File: src/rtl/window_pkg.sv
// Shared codes and helpers for the window firing FSM and its reduction datapath.
package window_pkg;

    // Mode select codes presented on next_mode_in; code 3 is invalid.
    localparam logic [1:0] MODE_LOAD   = 2'd0;
    localparam logic [1:0] MODE_COMP   = 2'd1;
    localparam logic [1:0] MODE_OUTPUT = 2'd2;

    // Reduction command codes presented on command_in.
    localparam logic [1:0] CMD_SUM    = 2'd0;
    localparam logic [1:0] CMD_MAX    = 2'd1;
    localparam logic [1:0] CMD_MIN    = 2'd2;
    localparam logic [1:0] CMD_ABSSUM = 2'd3;

    // State encoding.
    localparam int unsigned StateW = 3;

    localparam logic [StateW-1:0] ST_START  = 3'd0;
    localparam logic [StateW-1:0] ST_LOAD   = 3'd1;
    localparam logic [StateW-1:0] ST_COMP   = 3'd2;
    localparam logic [StateW-1:0] ST_OUTPUT = 3'd3;
    localparam logic [StateW-1:0] ST_END    = 3'd4;

    typedef enum logic [StateW-1:0] {
        StStart  = ST_START,
        StLoad   = ST_LOAD,
        StComp   = ST_COMP,
        StOutput = ST_OUTPUT,
        StEnd    = ST_END
    } state_e;

    // Ceiling log2, never below 1 so that derived vector widths stay legal.
    function automatic int unsigned clog2(input int unsigned n);
        int unsigned r;
        r = 0;
        for (int unsigned i = 0; i < 32; i++) begin
            if ((64'd1 << i) < 64'(n)) begin
                r = i + 1;
            end
        end
        return (r == 0) ? 1 : r;
    endfunction

endpackage

File: src/rtl/window_firing_fsm_v2_reduce_step.sv
// Combinational single-element reduction step plus saturation of the next accumulator.
module window_reduce_step
    import window_pkg::*;
#(
    parameter int unsigned WIDTH = 10,
    parameter int unsigned AW    = 13
) (
    input  logic signed [AW-1:0]    acc_i,
    input  logic signed [WIDTH-1:0] elem_i,
    input  logic [1:0]              cmd_i,
    input  logic                    first_i,
    output logic signed [AW-1:0]    acc_o,
    output logic signed [WIDTH-1:0] sat_o
);

    // Signed WIDTH-range limits, sign-extended to the accumulator width.
    localparam logic signed [AW-1:0] SatMax = {{(AW - WIDTH + 1){1'b0}}, {(WIDTH - 1){1'b1}}};
    localparam logic signed [AW-1:0] SatMin = {{(AW - WIDTH + 1){1'b1}}, {(WIDTH - 1){1'b0}}};

    logic signed [AW-1:0] elem_w;
    logic signed [AW-1:0] abs_w;

    // Widen the element first so abs(most-negative) cannot overflow.
    always_comb begin
        elem_w = {{(AW - WIDTH){elem_i[WIDTH-1]}}, elem_i};
        abs_w  = elem_w[AW-1] ? -elem_w : elem_w;
    end

    // Next accumulator; the first element seeds max/min and restarts the sums.
    always_comb begin
        acc_o = acc_i;
        case (cmd_i)
            CMD_SUM:    acc_o = first_i ? elem_w : acc_i + elem_w;
            CMD_MAX:    acc_o = (first_i || (elem_w > acc_i)) ? elem_w : acc_i;
            CMD_MIN:    acc_o = (first_i || (elem_w < acc_i)) ? elem_w : acc_i;
            CMD_ABSSUM: acc_o = first_i ? abs_w : acc_i + abs_w;
            default:    acc_o = acc_i;
        endcase
    end

    // Clamp the next accumulator into the signed WIDTH range.
    always_comb begin
        if (acc_o > SatMax) begin
            sat_o = SatMax[WIDTH-1:0];
        end else if (acc_o < SatMin) begin
            sat_o = SatMin[WIDTH-1:0];
        end else begin
            sat_o = acc_o[WIDTH-1:0];
        end
    end

endmodule

File: src/rtl/window_firing_fsm_v2.sv
// Window-computation firing FSM: one LOAD, COMP or OUTPUT mode per start_in request.
module window_firing_fsm_v2
    import window_pkg::*;
#(
    parameter  int unsigned SIZE  = 3,
    parameter  int unsigned WIDTH = 10,
    localparam int unsigned LW    = clog2(SIZE + 1)
) (
    input  logic             clk,
    input  logic             rst,
    input  logic             start_in,
    input  logic [1:0]       next_mode_in,
    input  logic [LW-1:0]    length_in,
    input  logic [1:0]       command_in,
    input  logic [WIDTH-1:0] data_in_fifo,
    input  logic             in_fifo_empty,
    input  logic             out_fifo_full,
    output logic             rd_in_data_fifo,
    output logic             wr_out_fifo1,
    output logic [WIDTH-1:0] data_out,
    output logic             done_out,
    output logic             err_out
);

    localparam int unsigned IW = clog2(SIZE);
    localparam int unsigned AW = WIDTH + clog2(SIZE) + 1;

    localparam logic [LW-1:0] SizeL   = LW'(SIZE);
    localparam logic [IW-1:0] LastIdx = IW'(SIZE - 1);

    state_e                  state_q, state_d;
    logic [IW-1:0]           idx_q, idx_d;
    logic signed [AW-1:0]    acc_q, acc_d;
    logic signed [WIDTH-1:0] res_q, res_d;
    logic [LW-1:0]           len_q, len_d;
    logic [1:0]              cmd_q, cmd_d;
    logic                    err_q, err_d;
    logic signed [WIDTH-1:0] mem_q [SIZE];

    logic                    mem_we;
    logic [LW-1:0]           len_eff;
    logic                    comp_first;
    logic                    comp_last;
    logic                    load_last;
    logic signed [WIDTH-1:0] cur_elem;
    logic signed [AW-1:0]    mem0_ext;
    logic signed [AW-1:0]    step_acc;
    logic signed [WIDTH-1:0] step_sat;

    // Window length clamp and position decode for the running index.
    always_comb begin
        len_eff    = ((len_q == '0) || (len_q > SizeL)) ? SizeL : len_q;
        comp_first = (idx_q == '0);
        comp_last  = ((LW'(idx_q) + LW'(1)) == len_eff);
        load_last  = (idx_q == LastIdx);
        cur_elem   = mem_q[idx_q];
        mem0_ext   = {{(AW - WIDTH){mem_q[0][WIDTH-1]}}, mem_q[0]};
    end

    window_reduce_step #(
        .WIDTH (WIDTH),
        .AW    (AW)
    ) u_step (
        .acc_i   (acc_q),
        .elem_i  (cur_elem),
        .cmd_i   (cmd_q),
        .first_i (comp_first),
        .acc_o   (step_acc),
        .sat_o   (step_sat)
    );

    // Next-state, datapath updates and outputs; FIFO enables are gated by the live flags.
    always_comb begin
        state_d         = state_q;
        idx_d           = idx_q;
        acc_d           = acc_q;
        res_d           = res_q;
        len_d           = len_q;
        cmd_d           = cmd_q;
        err_d           = 1'b0;
        mem_we          = 1'b0;
        rd_in_data_fifo = 1'b0;
        wr_out_fifo1    = 1'b0;
        done_out        = 1'b0;

        unique case (state_q)
            StStart: begin
                if (start_in) begin
                    len_d = length_in;
                    cmd_d = command_in;
                    idx_d = '0;
                    case (next_mode_in)
                        MODE_LOAD: begin
                            state_d = StLoad;
                        end
                        MODE_COMP: begin
                            state_d = StComp;
                            acc_d   = ((command_in == CMD_MAX) || (command_in == CMD_MIN)) ?
                                      mem0_ext : '0;
                        end
                        MODE_OUTPUT: begin
                            state_d = StOutput;
                        end
                        default: begin
                            // Invalid mode: report through END without touching memory/result.
                            state_d = StEnd;
                            err_d   = 1'b1;
                        end
                    endcase
                end
            end
            StLoad: begin
                rd_in_data_fifo = !in_fifo_empty;
                if (!in_fifo_empty) begin
                    mem_we = 1'b1;
                    idx_d  = idx_q + IW'(1);
                    if (load_last) begin
                        idx_d   = '0;
                        state_d = StEnd;
                    end
                end
            end
            StComp: begin
                acc_d = step_acc;
                idx_d = idx_q + IW'(1);
                if (comp_last) begin
                    idx_d   = '0;
                    res_d   = step_sat;
                    state_d = StEnd;
                end
            end
            StOutput: begin
                wr_out_fifo1 = !out_fifo_full;
                if (!out_fifo_full) begin
                    state_d = StEnd;
                end
            end
            StEnd: begin
                done_out = 1'b1;
                state_d  = StStart;
            end
            default: begin
                state_d = StStart;
            end
        endcase
    end

    // Moore outputs driven straight from registers.
    always_comb begin
        data_out = res_q;
        err_out  = err_q;
    end

    // FSM and datapath registers.
    always_ff @(posedge clk or negedge rst) begin
        if (!rst) begin
            state_q <= StStart;
            idx_q   <= '0;
            acc_q   <= '0;
            res_q   <= '0;
            len_q   <= '0;
            cmd_q   <= '0;
            err_q   <= 1'b0;
        end else begin
            state_q <= state_d;
            idx_q   <= idx_d;
            acc_q   <= acc_d;
            res_q   <= res_d;
            len_q   <= len_d;
            cmd_q   <= cmd_d;
            err_q   <= err_d;
        end
    end

    // Local token memory, written only by accepted LOAD reads.
    always_ff @(posedge clk or negedge rst) begin
        if (!rst) begin
            for (int i = 0; i < int'(SIZE); i++) begin
                mem_q[i] <= '0;
            end
        end else if (mem_we) begin
            mem_q[idx_q] <= data_in_fifo;
        end
    end

endmodule

File: config.mk
export PLATFORM = ihp-sg13g2
export DESIGN_NAME = window_firing_fsm_v2
export DESIGN_NICKNAME = d
export VERILOG_FILES = /design/src/rtl/window_pkg.sv /design/src/rtl/window_firing_fsm_v2_reduce_step.sv /design/src/rtl/window_firing_fsm_v2.sv
export SDC_FILE = /design/constraint.sdc
export NUM_CORES = 1
export LEC_CHECK = 0
export ABC_AREA = 1
export ABC_CLOCK_PERIOD_IN_PS = 6500
export BUFFER_PORTS_ARGS = -buffer_cell sg13g2_buf_4
export CAP_MARGIN = 20
export CORE_MARGIN = 22
export CORE_UTILIZATION = 67
export CTS_CLUSTER_SIZE = 4
export DETAILED_ROUTE_END_ITERATION = 8
export PLACE_DENSITY = 0.93
export REMOVE_ABC_BUFFERS = 1
export SLEW_MARGIN = 20
export SYNTH_ARGS = -nofsm -noshare
export SYNTH_HDL_FRONTEND = slang
export SYNTH_HIERARCHICAL = 1
export SYNTH_SLANG_ARGS = --single-unit
File: constraint.sdc
create_clock -name clk -period 6.5 [get_ports clk]
set_clock_uncertainty 0.2 [all_clocks]
set_input_delay 0.325 -clock clk [delete_from_list [all_inputs] [get_ports clk]]
set_output_delay 0.325 -clock clk [all_outputs]
set_load 0.01 [all_outputs]
# --- Yosys cells after proc, flatten, opt, wreduce, memory -nomap -nowiden ---
# Index checks and enable logic that the tools add are counted.
# W data, S select, Z words.
totals:
  register_bits: 63
  input_bits: 21
op_classes:
  n_addsub: 4
  n_bitwise: 1
  n_reduce_logical: 19
  eq_ne: 19
  mux: 39
  n_lt_le_gt_ge: 6
op_table:
  columns: ["op", "n"]
  rows:
  - ["$mux W13", 8]
  - ["$pmux W13 S4", 1]
  - ["$mux W10", 5]
  - ["$bwmux W30", 1]
  - ["$pmux W13 S2", 1]
  - ["$bmux W10 S2", 1]
  - ["$demux W10 S2", 1]
  - ["$mux W3", 5]
  - ["$add A13 B10 Y13", 1]
  - ["$add A13 B13 Y13", 1]
  - ["$gt A10 B13 Y1", 1]
  - ["$gt A13 B10 Y1 const B", 1]
  - ["$lt A10 B13 Y1", 1]
  - ["$lt A13 B10 Y1 const B", 1]
  - ["$neg A10 Y13", 1]
  - ["$pmux W3 S4", 1]
  - ["$eq A2 B2 Y1 const B", 5]
  - ["$mux W2", 5]
  - ["$ne A2 B2 Y1 const B", 5]
  - ["$pmux W3 S3", 1]
  - ["$logic_not A2 Y1", 4]
  - ["$mux W1", 8]
  - ["$eq A2 B1 Y1 const B", 3]
  - ["$eq A3 B2 Y1 const B", 2]
  - ["other kinds (19)", 24]

# --- Depth between registers and ports, before layout ---
# Gate-level depths: netlist of run 1.
depth:
  ltp_word: 12
  mapped_depth: 32

# --- Modules after synthesis ---
# The synthesis of run 1 kept the hierarchy.
by_module_without_submodules:
  columns: ["mod", "area_each_um2", "n_inst", "cells_each", "seq_area_each_um2"]
  rows:
  - ["window_firing_fsm_v2", 5307.1, 1, 344, 3086.3]
  - ["window_reduce_step", 3318.2, 1, 393, 0.0]

# --- Worst setup path after synthesis of run 1 ---
# Ideal clock, no wire load.
synth_timing:
  path_kind: "reg-to-reg"
  start: "reg idx_q[1]"
  end: "reg res_q[0], in the netlist data_out[0]"
  path_stages_with_launch: 27
  setup_slack_ps: 3829
  n_path_buf: 1
  required_ps: 6170
  arrival_time_ps: 2341
  setup_ps: 130
  cell_sequence: "dfrbpq_1 nor2_1 buf_1 nand2_1 nand3_1 nor2_2 nand3_1 nand2b_1 nand2b_2 nand3b_1 nand2_1 xnor2_1 inv_1 nand2_1 inv_2 nor2b_2 nand3_1 nand2_2 nand2_2 nor2b_2 nand2_1 nand3_1 nand2_2 nand2b_2 nand2_1 inv_1 o21ai_1"
synth_between:
  elab_cells_between_ends: 25
synth_lines:
  columns: ["element", "line_no", "rtl"]
  rows:
  - ["start, declared", "window_firing_fsm_v2.sv:32", "logic [IW-1:0] idx_q, idx_d;"]
  - ["start signal, assigned", "window_firing_fsm_v2.sv:166", "idx_q <= idx_d;"]
  - ["$logic_not A2 Y1 *", "window_firing_fsm_v2.sv:53", "comp_first = (idx_q == '0);"]
  - ["named net comp_first", "window_firing_fsm_v2.sv:42", "logic comp_first;"]
  - ["$logic_or A1 B1 Y1, on equally long branches", "window_firing_fsm_v2_reduce_step.sv:35, window_firing_fsm_v2_reduce_step.sv:34", null]
  - ["$mux W13, on equally long branches", "window_firing_fsm_v2_reduce_step.sv:35, window_firing_fsm_v2_reduce_step.sv:34", null]
  - ["$pmux W13 S4 *", "window_firing_fsm_v2_reduce_step.sv:32", "case (cmd_i)"]
  - ["named net step_acc[12]", "window_firing_fsm_v2.sv:47", "logic signed [AW-1:0] step_acc;"]
  - ["$lt A13 B10 Y1", "window_firing_fsm_v2_reduce_step.sv:45", "end else if (acc_o < SatMin) begin"]
  - ["$mux W10", "window_firing_fsm_v2_reduce_step.sv:45", null]
  - ["$mux W10 *", "window_firing_fsm_v2_reduce_step.sv:43", "if (acc_o > SatMax) begin"]
  - ["named net step_sat[0]", "window_firing_fsm_v2.sv:48", "logic signed [WIDTH-1:0] step_sat;"]
  - ["end signal, assigned", "window_firing_fsm_v2.sv:168", "res_q <= res_d;"]
  - ["end, declared", "window_firing_fsm_v2.sv:34", "logic signed [WIDTH-1:0] res_q, res_d;"]
# Mark *: on every way through the listed nets, which the timed path passes. The rest lies on a longest branch. The select of a mux whose other input is x is not followed.
# A chain may end at the register's enable or synchronous reset.

# --- Final worst setup path of run 1 ---
layout_timing:
  start: "reg idx_q[1]"
  end: "reg res_q[6], in the netlist data_out[6]"
layout_between:
  elab_chain_len: 12
  elab_cells_between_ends: 25
layout_lines:
  columns: ["element", "line_no", "rtl"]
  rows:
  - ["$not A2 Y3 (implied by the code) *", "window_firing_fsm_v2.sv:56", "cur_elem = mem_q[idx_q];"]
  - ["$bmux W10 S2 *", "window_firing_fsm_v2.sv:56", null]
  - ["$mux W10 (implied by the code) * (2 in a row)", "window_firing_fsm_v2.sv:56", null]
  - ["named net cur_elem[9]", "window_firing_fsm_v2.sv:45", "logic signed [WIDTH-1:0] cur_elem;"]
  - ["$neg A10 Y13", "window_firing_fsm_v2_reduce_step.sv:26", "abs_w = elem_w[AW-1] ? -elem_w : elem_w;"]
  - ["$mux W13", "window_firing_fsm_v2_reduce_step.sv:26", null]
  - ["$add A13 B13 Y13", "window_firing_fsm_v2_reduce_step.sv:36", "CMD_ABSSUM: acc_o = first_i ? abs_w : acc_i + abs_w;"]
  - ["$mux W13", "window_firing_fsm_v2_reduce_step.sv:36", null]
  - ["$pmux W13 S4 *", "window_firing_fsm_v2_reduce_step.sv:32", null]
  - ["named net step_acc[11]", "window_firing_fsm_v2.sv:47", null]
  - ["$lt A13 B10 Y1", "window_firing_fsm_v2_reduce_step.sv:45", null]
  - ["$mux W10", "window_firing_fsm_v2_reduce_step.sv:45", null]
  - ["$mux W10 *", "window_firing_fsm_v2_reduce_step.sv:43", null]
  - ["named net step_sat[6]", "window_firing_fsm_v2.sv:48", null]
# Marked as above.

==> flow_metrics.tcl, run 1 <==
set metrics [dict create \
    maxSlewHeadroom_pct 85.0 \
    max_freq_mhz 266 \
    grt.overflow.total 0 \
    worst_slew_pin_slew_ps 376 \
    place_area_mm2 0.00922 \
    critPathMaxStageDelay_ps 330 \
    finalSetupViolCount 0 \
    crit_required_ps 6500 \
    drtPass1Iterations 5 \
    num-fill-cells 536 \
    p_leak_uw 0.235 \
    drc 0 \
    grt_pass1_vias 4829 \
    root_buffer "buf_4" \
    power_density_mw_per_mm2 241 \
    cp-startpoint "idx_q[1]" \
    synthesis.instances 737 \
    coreArea_mm2 0.0124 \
    cp_max_fo 8 \
    cap_violations 0 \
    n_tap_cell 0 \
    ff_latch_area_mm2 0.00309 \
    final_area_mm2 0.00972 \
    hp-class "primary input to register" \
    drv_fanout 1 \
    die_area_mm2 0.0248 \
    cp-end-kind "register" \
    multi_input_area_mm2 0.00490 \
    yosysUniqueCellTypes 30 \
    gp_congestion 0.500 \
    synthTopCellsByArea "dfrbpq_1, nand2_1, nand3_1" \
    cts_tree "done" \
    htreeDepth 4 \
    grt_max_degree 17 \
    maxSlewViolCount 0 \
    path_common_cell "nand2_1" \
    r2r_start "idx_q[1]" \
    vdd_ir_drop_max_v 0.00368 \
    start_util_pct 69.5 \
    yosysSeqAreaShare_pct 35.8 \
    io_pins 35 \
    antenna_found_initial 0 \
    die_x_um 157 \
    via_per_inst 6.50 \
    cts_sinks 63 \
    cts_buffer_depth 2 \
    synth_area_mm2 0.00863 \
    dr_wl_metal3_um 7350 \
    rows 29 \
    synth_ff_type "dfrbpq_1" \
    avgSynthCellArea_um2 11.7 \
    holdWs_ps 16.6 \
    rsz0062_at_grt "no" \
    nNetsFinal 834 \
    synth_seq_cells 63 \
    critPathKind "register to register" \
    dp_hpwl_um 14700 \
    layout-drive-gt1-share_pct 9.73 \
    fin_crit_ps 3750 \
    insertion_delay_ps 330 \
    yosysTopAreaCellShare_pct 35.8 \
    path_clk_slew_ps 30 \
    final_common_cell "nand2_1" \
    routed_wl_um 18600 \
    grt_pass1_wl_um 29900 \
    critPathSlowestCell "nand3_1" \
    drt-wirelength-per-cell_um 22.9 \
    route.metal4.wl_um 1740 \
    io_buffers 34 \
    rrSetupSlack_ps 2750 \
    area_delta_synth_final_pct 12.6 \
    metal2Wirelength_um 9490 \
    drt_iter0_drc 530 \
    final_cell_mix "nand2_1, inv_1, nand3_1, o21ai_1, dfrbpq_1" \
    critPathLaunchType "register" \
    violations "max-fanout violations" \
    hold_viol 0 \
    yosysTopAreaCell "dfrbpq_1" \
    num_vias 5274 \
    status "finished, violations left" \
    cp.arrival_ps 3750 \
    setup-tns-final_ps 0 \
    diodes 0 \
    die-height_um 157 \
    ant_nets 0 \
    cts_buffers 17 \
    track_usage_pct 10.5 \
    min_period_over_period_pct 57.7 \
    yosysWarningCount 4 \
    hold_start "data_in_fifo[4]" \
]
-- synth_stat cells, types with 9 or more instances --
cell type and instances:
o21ai_1 63, nor2_1 46, nand3_1 64, xnor2_1 17, nand2_1 251, nand2b_1 15, nand2_2 12, a22oi_1 9
dfrbpq_1 63, a21oi_1 39, buf_1 17, inv_1 80, nor2b_1 14
-- cells by family (layout without fill, tap and decap cells) --
kind of cell	Yosys count	in the layout	synth area share [%]
buf+inv	104	179	7.45
simple gates	431	431	40.1
flops	63	63	35.8
mux	2	2	0.463
xor+xnor	22	22	3.70
compound gates	115	115	12.5
-- critical path: cells and delay by family, from the launching register on --
kind,cells,cell delay [ps]
buffers and inverters,6,850
and+or+nand+nor,21,2020
AOI/OAI and AO/OA,3,310
DFF,1,220
-- cell type report --
cell class	instances	area share [%]
timing repair buffer	78	8.93
sequential	63	31.8
clock inverter	1	0.0560
inverter	83	4.82
clock buffer	17	4.03
multi-input combinational	570	50.4
-- stage by stage --
step	worst slack (ps)	power [uW]	utilization [%]	std cells
2_1_floorplan	3310	1660	-	716
3_3_place_gp	3070	1940	74.3	788
3_5_place_dp	2850	2000	74.3	788
4_1_cts	2830	2310	78.2	812
5_1_grt	2440	2500	78.2	812
6_report	2750	2340	78.2	812
-- metal layers --
metal | up-vias | share of wire (%) | track usage [%]
Metal3 | 354 | 40 | 14.8
Metal2 | 2351 | 51 | 28.9
Metal4 | 5 | 9.3 | 0.0756
Metal1 | 2564 | - | -
Metal5 | - | 0.11 | 0
-- registers in the layout (all words and copies together) (netlist names) --
register  count
acc_q        13
cmd_q         2
data_out     10
err_out       1
idx_q         2
len_q         2
mem0_ext     10
mem_q        20
state_q       3
-- power breakdown --
group          switching (uW)  internal (uW)  total (uW)
sequential               80.9            713         794
clock                     104            185         289
combinational             809            449        1260
-- worst paths after layout --
path,endpoint,depth (start not counted)
max,data_out[6],30
min,mem_q[14],3
max reg2reg,data_out[6],30
min reg2reg,data_out[7],2
max in group asynchronous,err_out,5
min in group asynchronous,mem0_ext[3],2
-- repair_timing --
item                      CTS  global route
setup buffers               0             0
hold endpoints to repair    6             0
resized for setup           0             0
hold buffers                6             0
Power figures use the tool's default switching activity.
==> run 2: changes to the inputs <==
- ABC_CLOCK_PERIOD_IN_PS: 6500 -> 3200
- CORE_UTILIZATION: 67 -> 56
- PLACE_DENSITY: 0.93 -> 0.83
- clock period: 6.5 -> 3.2 ns (I/O delays scaled with it)
==> run 2 against run 1 <==
  * The flow still finishes with violations (max-fanout violations)
  * Worst hold slack improved by 73 ps
  * Flip-flop and latch count unchanged
  * Fmax increased by 26%
  * Global-route usage decreased by 1.9 points
  * Sequential share of layout area decreased by 2.4 points
  * Largest cell class unchanged
==> flow_metrics.tcl, run 2 (synthesis gave the netlist of run 1 again) <==
set metrics [dict create \
    cts_sinks 63 \
    coreArea_mm2 0.0150 \
    die_x_um 168 \
    path_common_cell "nand2_1" \
    num_vias 5356 \
    htreeDepth 4 \
    crit_required_ps 3210 \
    insertion_delay_ps 330 \
    reg.largest.list "mem_q x20, acc_q x13" \
    min_period_over_period_pct 93.4 \
    n_tap_cell 0 \
    rrSetupSlack_ps 210 \
    maxSlewViolCount 0 \
    power_density_mw_per_mm2 475 \
    drt-wirelength-per-cell_um 21.0 \
    regToRegEndpoint "data_out[6]" \
    hold_viol 0 \
    drtPass1Iterations 4 \
    grt_pass1_vias 4872 \
    p_leak_uw 0.345 \
    die-height_um 168 \
    die_area_mm2 0.0283 \
    antenna_found_initial 0 \
    violations "max-fanout violations" \
    cp.arrival_ps 3000 \
    drc 0 \
    routed_wl_um 18400 \
    ant_nets 0 \
    cp-end-kind "register" \
    num-fill-cells 737 \
    dr_wl_metal3_um 7310 \
    status "finished, violations left" \
    critPathSlowestCell "dfrbpq_2" \
    endpoint "data_out[6]" \
    setup-tns-final_ps 0 \
    place_area_mm2 0.00928 \
    area_delta_synth_final_pct 21.8 \
    grt_max_degree 17 \
    path_clk_slew_ps 30 \
    metal2Wirelength_um 9640 \
    io_pins 35 \
    root_buffer "buf_4" \
    regMostFlops "mem_q" \
    rr_worst_depth 30 \
    critPathMaxStageDelay_ps 210 \
    cts_buffer_depth 2 \
    cts_tree "done" \
    critPathLaunchType "register" \
    cap_violations 0 \
    max_freq_mhz 335 \
    layout_setup_ws_ps 211 \
    hp-class "primary input to register" \
    route.metal4.wl_um 1410 \
    final_area_mm2 0.0105 \
    worst_slew_pin_slew_ps 315 \
    vdd_ir_drop_max_v 0.0155 \
    io_buffers 34 \
    final_cell_mix "nand2_1, inv_1, buf_1, nand3_1, o21ai_1" \
    track_usage_pct 8.59 \
    top_layer_used "Metal5" \
    largest_register_ffs 20 \
    drv_fanout 1 \
    diodes 0 \
    maxSlewHeadroom_pct 87.4 \
    cp_max_fo 8 \
    start_util_pct 57.6 \
    cp-startpoint "idx_q[0]" \
    r2r_start "idx_q[0]" \
    dp_hpwl_um 14100 \
    cts_buffers 17 \
    grt_pass1_wl_um 29000 \
    drt_iter0_drc 393 \
    nNetsFinal 900 \
    fin_crit_ps 2990 \
    final_common_cell "nand2_1" \
    grt.overflow.total 0 \
    via_per_inst 6.10 \
    critPathKind "register to register" \
    finalSetupViolCount 0 \
    rows 32 \
    gp_congestion 0.495 \
    pre_cts_ws_ps 23.4 \
    layout-drive-gt1-share_pct 12.2 \
]
-- run 2: changes by cell type in the layout (fill, tap and decap cells not counted), moves of 5 or more --
cell	previous run	this run
nand2_1	251	245
buf_2	0	5
nor2_2	3	8
dlygate4sd3_1	6	26
buf_1	38	73
nand2_2	12	18
nor2_1	46	41
-- run 2: through the flow --
step	total power, uW	util, %	hold WS, ps	std cells
after floorplan	3360	-	57.0	716
after global placement	3980	62.0	79.9	796
after detailed placement	4070	62.0	85.1	796
after CTS	4730	67.5	46.0	840
after global routing	5350	70.1	87.5	878
final	4990	70.1	89.2	878
-- run 2: report_power, final --
group | internal (uW) | switching (uW)
logic | 1110 | 1670
clock network | 377 | 218
registers | 1450 | 165
total | 2940 | 2050
-- run 2: layout make-up --
cell class / instances / area [um2] / area share [%]
multi-input cells: 570 / 4950 / 47.1
flip-flops and latches: 63 / 3090 / 29.4
clock buffers: 17 / 392 / 3.73
repair buffers: 144 / 1600 / 15.2
clock inverters: 1 / 5.44 / 0.0518
inverters: 83 / 474 / 4.51
-- run 2: routing by layer --
metal / vias up / global-route usage [%]
Metal4: 4 / 0.384
Metal2: 2396 / 22.7
Metal5: - / 0
Metal1: 2691 / -
Metal3: 265 / 12.5
-- run 2: worst max-delay path, delay by kind of cell (launching register included) --
family,cells,cell delay (ps)
compound gates,2,140
xor+xnor,1,150
buf+inv,13,1020
flops,1,210
simple gates,14,1190
-- run 2: repair_timing --
item,CTS,global route
hold buffers,26,0
setup buffers,0,38
pin swaps,0,14
setup endpoints to repair,8,14
resized for setup,1,27
endpoints found under the hold margin,45,0
gates cloned,0,0
-- run 2: how the worst min path moves through the flow --
| stage | startpoint | end | cells after the start |
|---|---|---|---|
| floorplan | rst | acc_q[0] | 0 |
| global placement | mem_q[14] | mem_q[14] | 2 |
| detailed placement | data_out[4] | data_out[4] | 2 |
| CTS | out_fifo_full | state_q[0] | 5 |
| global route | out_fifo_full | state_q[0] | 5 |
| finish | start_in | acc_q[6] | 7 |
==> run 3: changes to the inputs <==
- CORE_UTILIZATION: 56 -> 55
- PLACE_DENSITY: 0.83 -> 0.75
==> run 3 against run 2 <==
  * The run still ends with max-fanout violations unresolved
  * Fmax about the same
  * Critical path depth down 2
  * Routed wire length up 3.6%
  * Sequential power about the same
  * Largest power group unchanged
==> flow_metrics.tcl, run 3 (synthesis gave the netlist of run 1 again) <==
set metrics [dict create \
    switchingPower_uw 2080 \
    diodes 0 \
    drt-wirelength-per-cell_um 21.7 \
    gp_congestion 0.481 \
    cts_buffers 17 \
    critPathKind "register to register" \
    drt_iter0_drc 375 \
    cts_tree "done" \
    via_per_inst 6.09 \
    drtPass1Iterations 4 \
    grt_pass1_wl_um 29900 \
    p_int_uw 2970 \
    max_freq_mhz 335 \
    root_buffer "buf_4" \
    path_common_cell "nand2_2" \
    grt.overflow.total 0 \
    critPathSlowestCell "dfrbpq_2" \
    final_cell_mix "nand2_1, inv_1, buf_1, nand3_1, o21ai_1" \
    seq_power_share_pct 32.1 \
    layoutNonFillerInstCount 879 \
    hp-class "primary input to register" \
    cp_max_fo 8 \
    violations "max-fanout violations" \
    rrSetupSlack_ps 210 \
    finalSetupViolCount 0 \
    htreeDepth 4 \
    track_usage_pct 8.87 \
    area_delta_synth_final_pct 22.8 \
    insertion_delay_ps 330 \
    fin_crit_ps 2990 \
    nNetsFinal 901 \
    io_buffers 34 \
    path_clk_slew_ps 30 \
    power_density_mw_per_mm2 477 \
    grt_pass1_vias 4958 \
    cp-startpoint "idx_q[1]" \
    r2r_start "idx_q[1]" \
    die_x_um 169 \
    ant_nets 0 \
    min_period_over_period_pct 93.4 \
    largest_register_ffs 20 \
    p_leak_uw 0.352 \
    start_util_pct 57.1 \
    num-fill-cells 743 \
    vdd_ir_drop_max_v 0.0101 \
    rr_worst_depth 28 \
    regMostFlops "mem_q" \
    routed_wl_um 19100 \
    clock_power_share_pct 11.8 \
    coreArea_mm2 0.0151 \
    antenna_found_initial 0 \
    combPwrFrac_pct 56.1 \
    layout-drive-gt1-share_pct 13.3 \
    drv_fanout 1 \
    critPathLaunchType "register" \
    regToRegEndpoint "data_out[3]" \
    die_area_mm2 0.0286 \
    grt_max_degree 17 \
    num_vias 5350 \
    maxSlewHeadroom_pct 86.1 \
    crit_required_ps 3190 \
    dp_hpwl_um 14300 \
    hold_viol 0 \
    holdWs_ps 74.9 \
    cp-end-kind "register" \
    critPathMaxStageDelay_ps 230 \
    n_tap_cell 0 \
    reg.largest.list "mem_q x20, acc_q x13" \
    swShare_pct 41.2 \
    total_power_uw 5050 \
    drc 0 \
    cap_violations 0 \
    status "finished, violations left" \
    cts_buffer_depth 2 \
    rows 32 \
    worst_slew_pin_slew_ps 348 \
    cts_sinks 63 \
    final_common_cell "nand2_1" \
    cp.arrival_ps 2980 \
    die-height_um 169 \
    dp_cells 794 \
    endpoint "data_out[3]" \
    io_pins 35 \
    maxSlewViolCount 0 \
]
## run 3: cell type report
| class | instances | area [um2] | area share [%] |
|---|---|---|---|
| flip-flops and latches | 63 | 3090 | 29.2 |
| multi-input cells | 570 | 4980 | 47.0 |
| repair buffers | 145 | 1640 | 15.5 |
| clock buffers | 17 | 392 | 3.70 |
| inverters | 83 | 481 | 4.54 |
| clock inverters | 1 | 5.44 | 0.0514 |
## run 3: repair_timing
item	4_1_cts	5_1_grt
gates cloned	0	0
gates resized for setup	5	32
pin swaps	0	24
hold endpoints to repair	46	0
endpoints found under the setup margin	8	10
hold buffers	27	0
setup buffers	3	37
## run 3: per-layer routing
layer	part of all wire (%)	track usage, %	wire length, um	vias up
Metal3	41	13.1	7740	222
Metal4	7.7	0.459	1470	0
Metal1	-	-	-	2694
Metal2	52	23.2	9880	2434
Metal5	0	0	0	-
## run 3: worst min-delay path by stage
stage / startpoint / to / depth (start not counted)
2_1_floorplan: rst / acc_q[0] / 0
3_3_place_gp: mem_q[6] / mem_q[6] / 2
3_5_place_dp: mem_q[15] / mem_q[15] / 2
4_1_cts: out_fifo_full / state_q[1] / 5
5_1_grt: out_fifo_full / state_q[1] / 5
6_report: out_fifo_full / state_q[1] / 5
## run 3: power groups by stage
stage | Sequential (uW) | Combinational (uW) | Clock (uW)
after floorplan | 1570 | 1790 | 0
after global placement | 1610 | 2390 | 0
after detailed placement | 1620 | 2450 | 0
after CTS | 1610 | 2550 | 609
after global routing | 1650 | 3140 | 637
final | 1620 | 2830 | 595
## run 3: critical path, delay by kind of cell, from the launching register on
family | cells | cell delay, ps
simple gates | 22 | 1850
buf+inv | 4 | 290
flops | 1 | 230
xor+xnor | 1 | 190
compound gates | 1 | 80
## run 3: through the flow
stage / setup TNS (ps) / worst slack [ps] / util, % / area, um2
4_1_cts: 0 / 17.8 / 67.3 / 10200
3_3_place_gp: 0 / 0.288 / 61.4 / 9270
5_1_grt: -207 / -56.8 / 70.1 / 10600
2_1_floorplan: 0 / 14.8 / - / 8450
6_report: 0 / 211 / 70.1 / 10600
3_5_place_dp: -530 / -83.3 / 61.4 / 9270
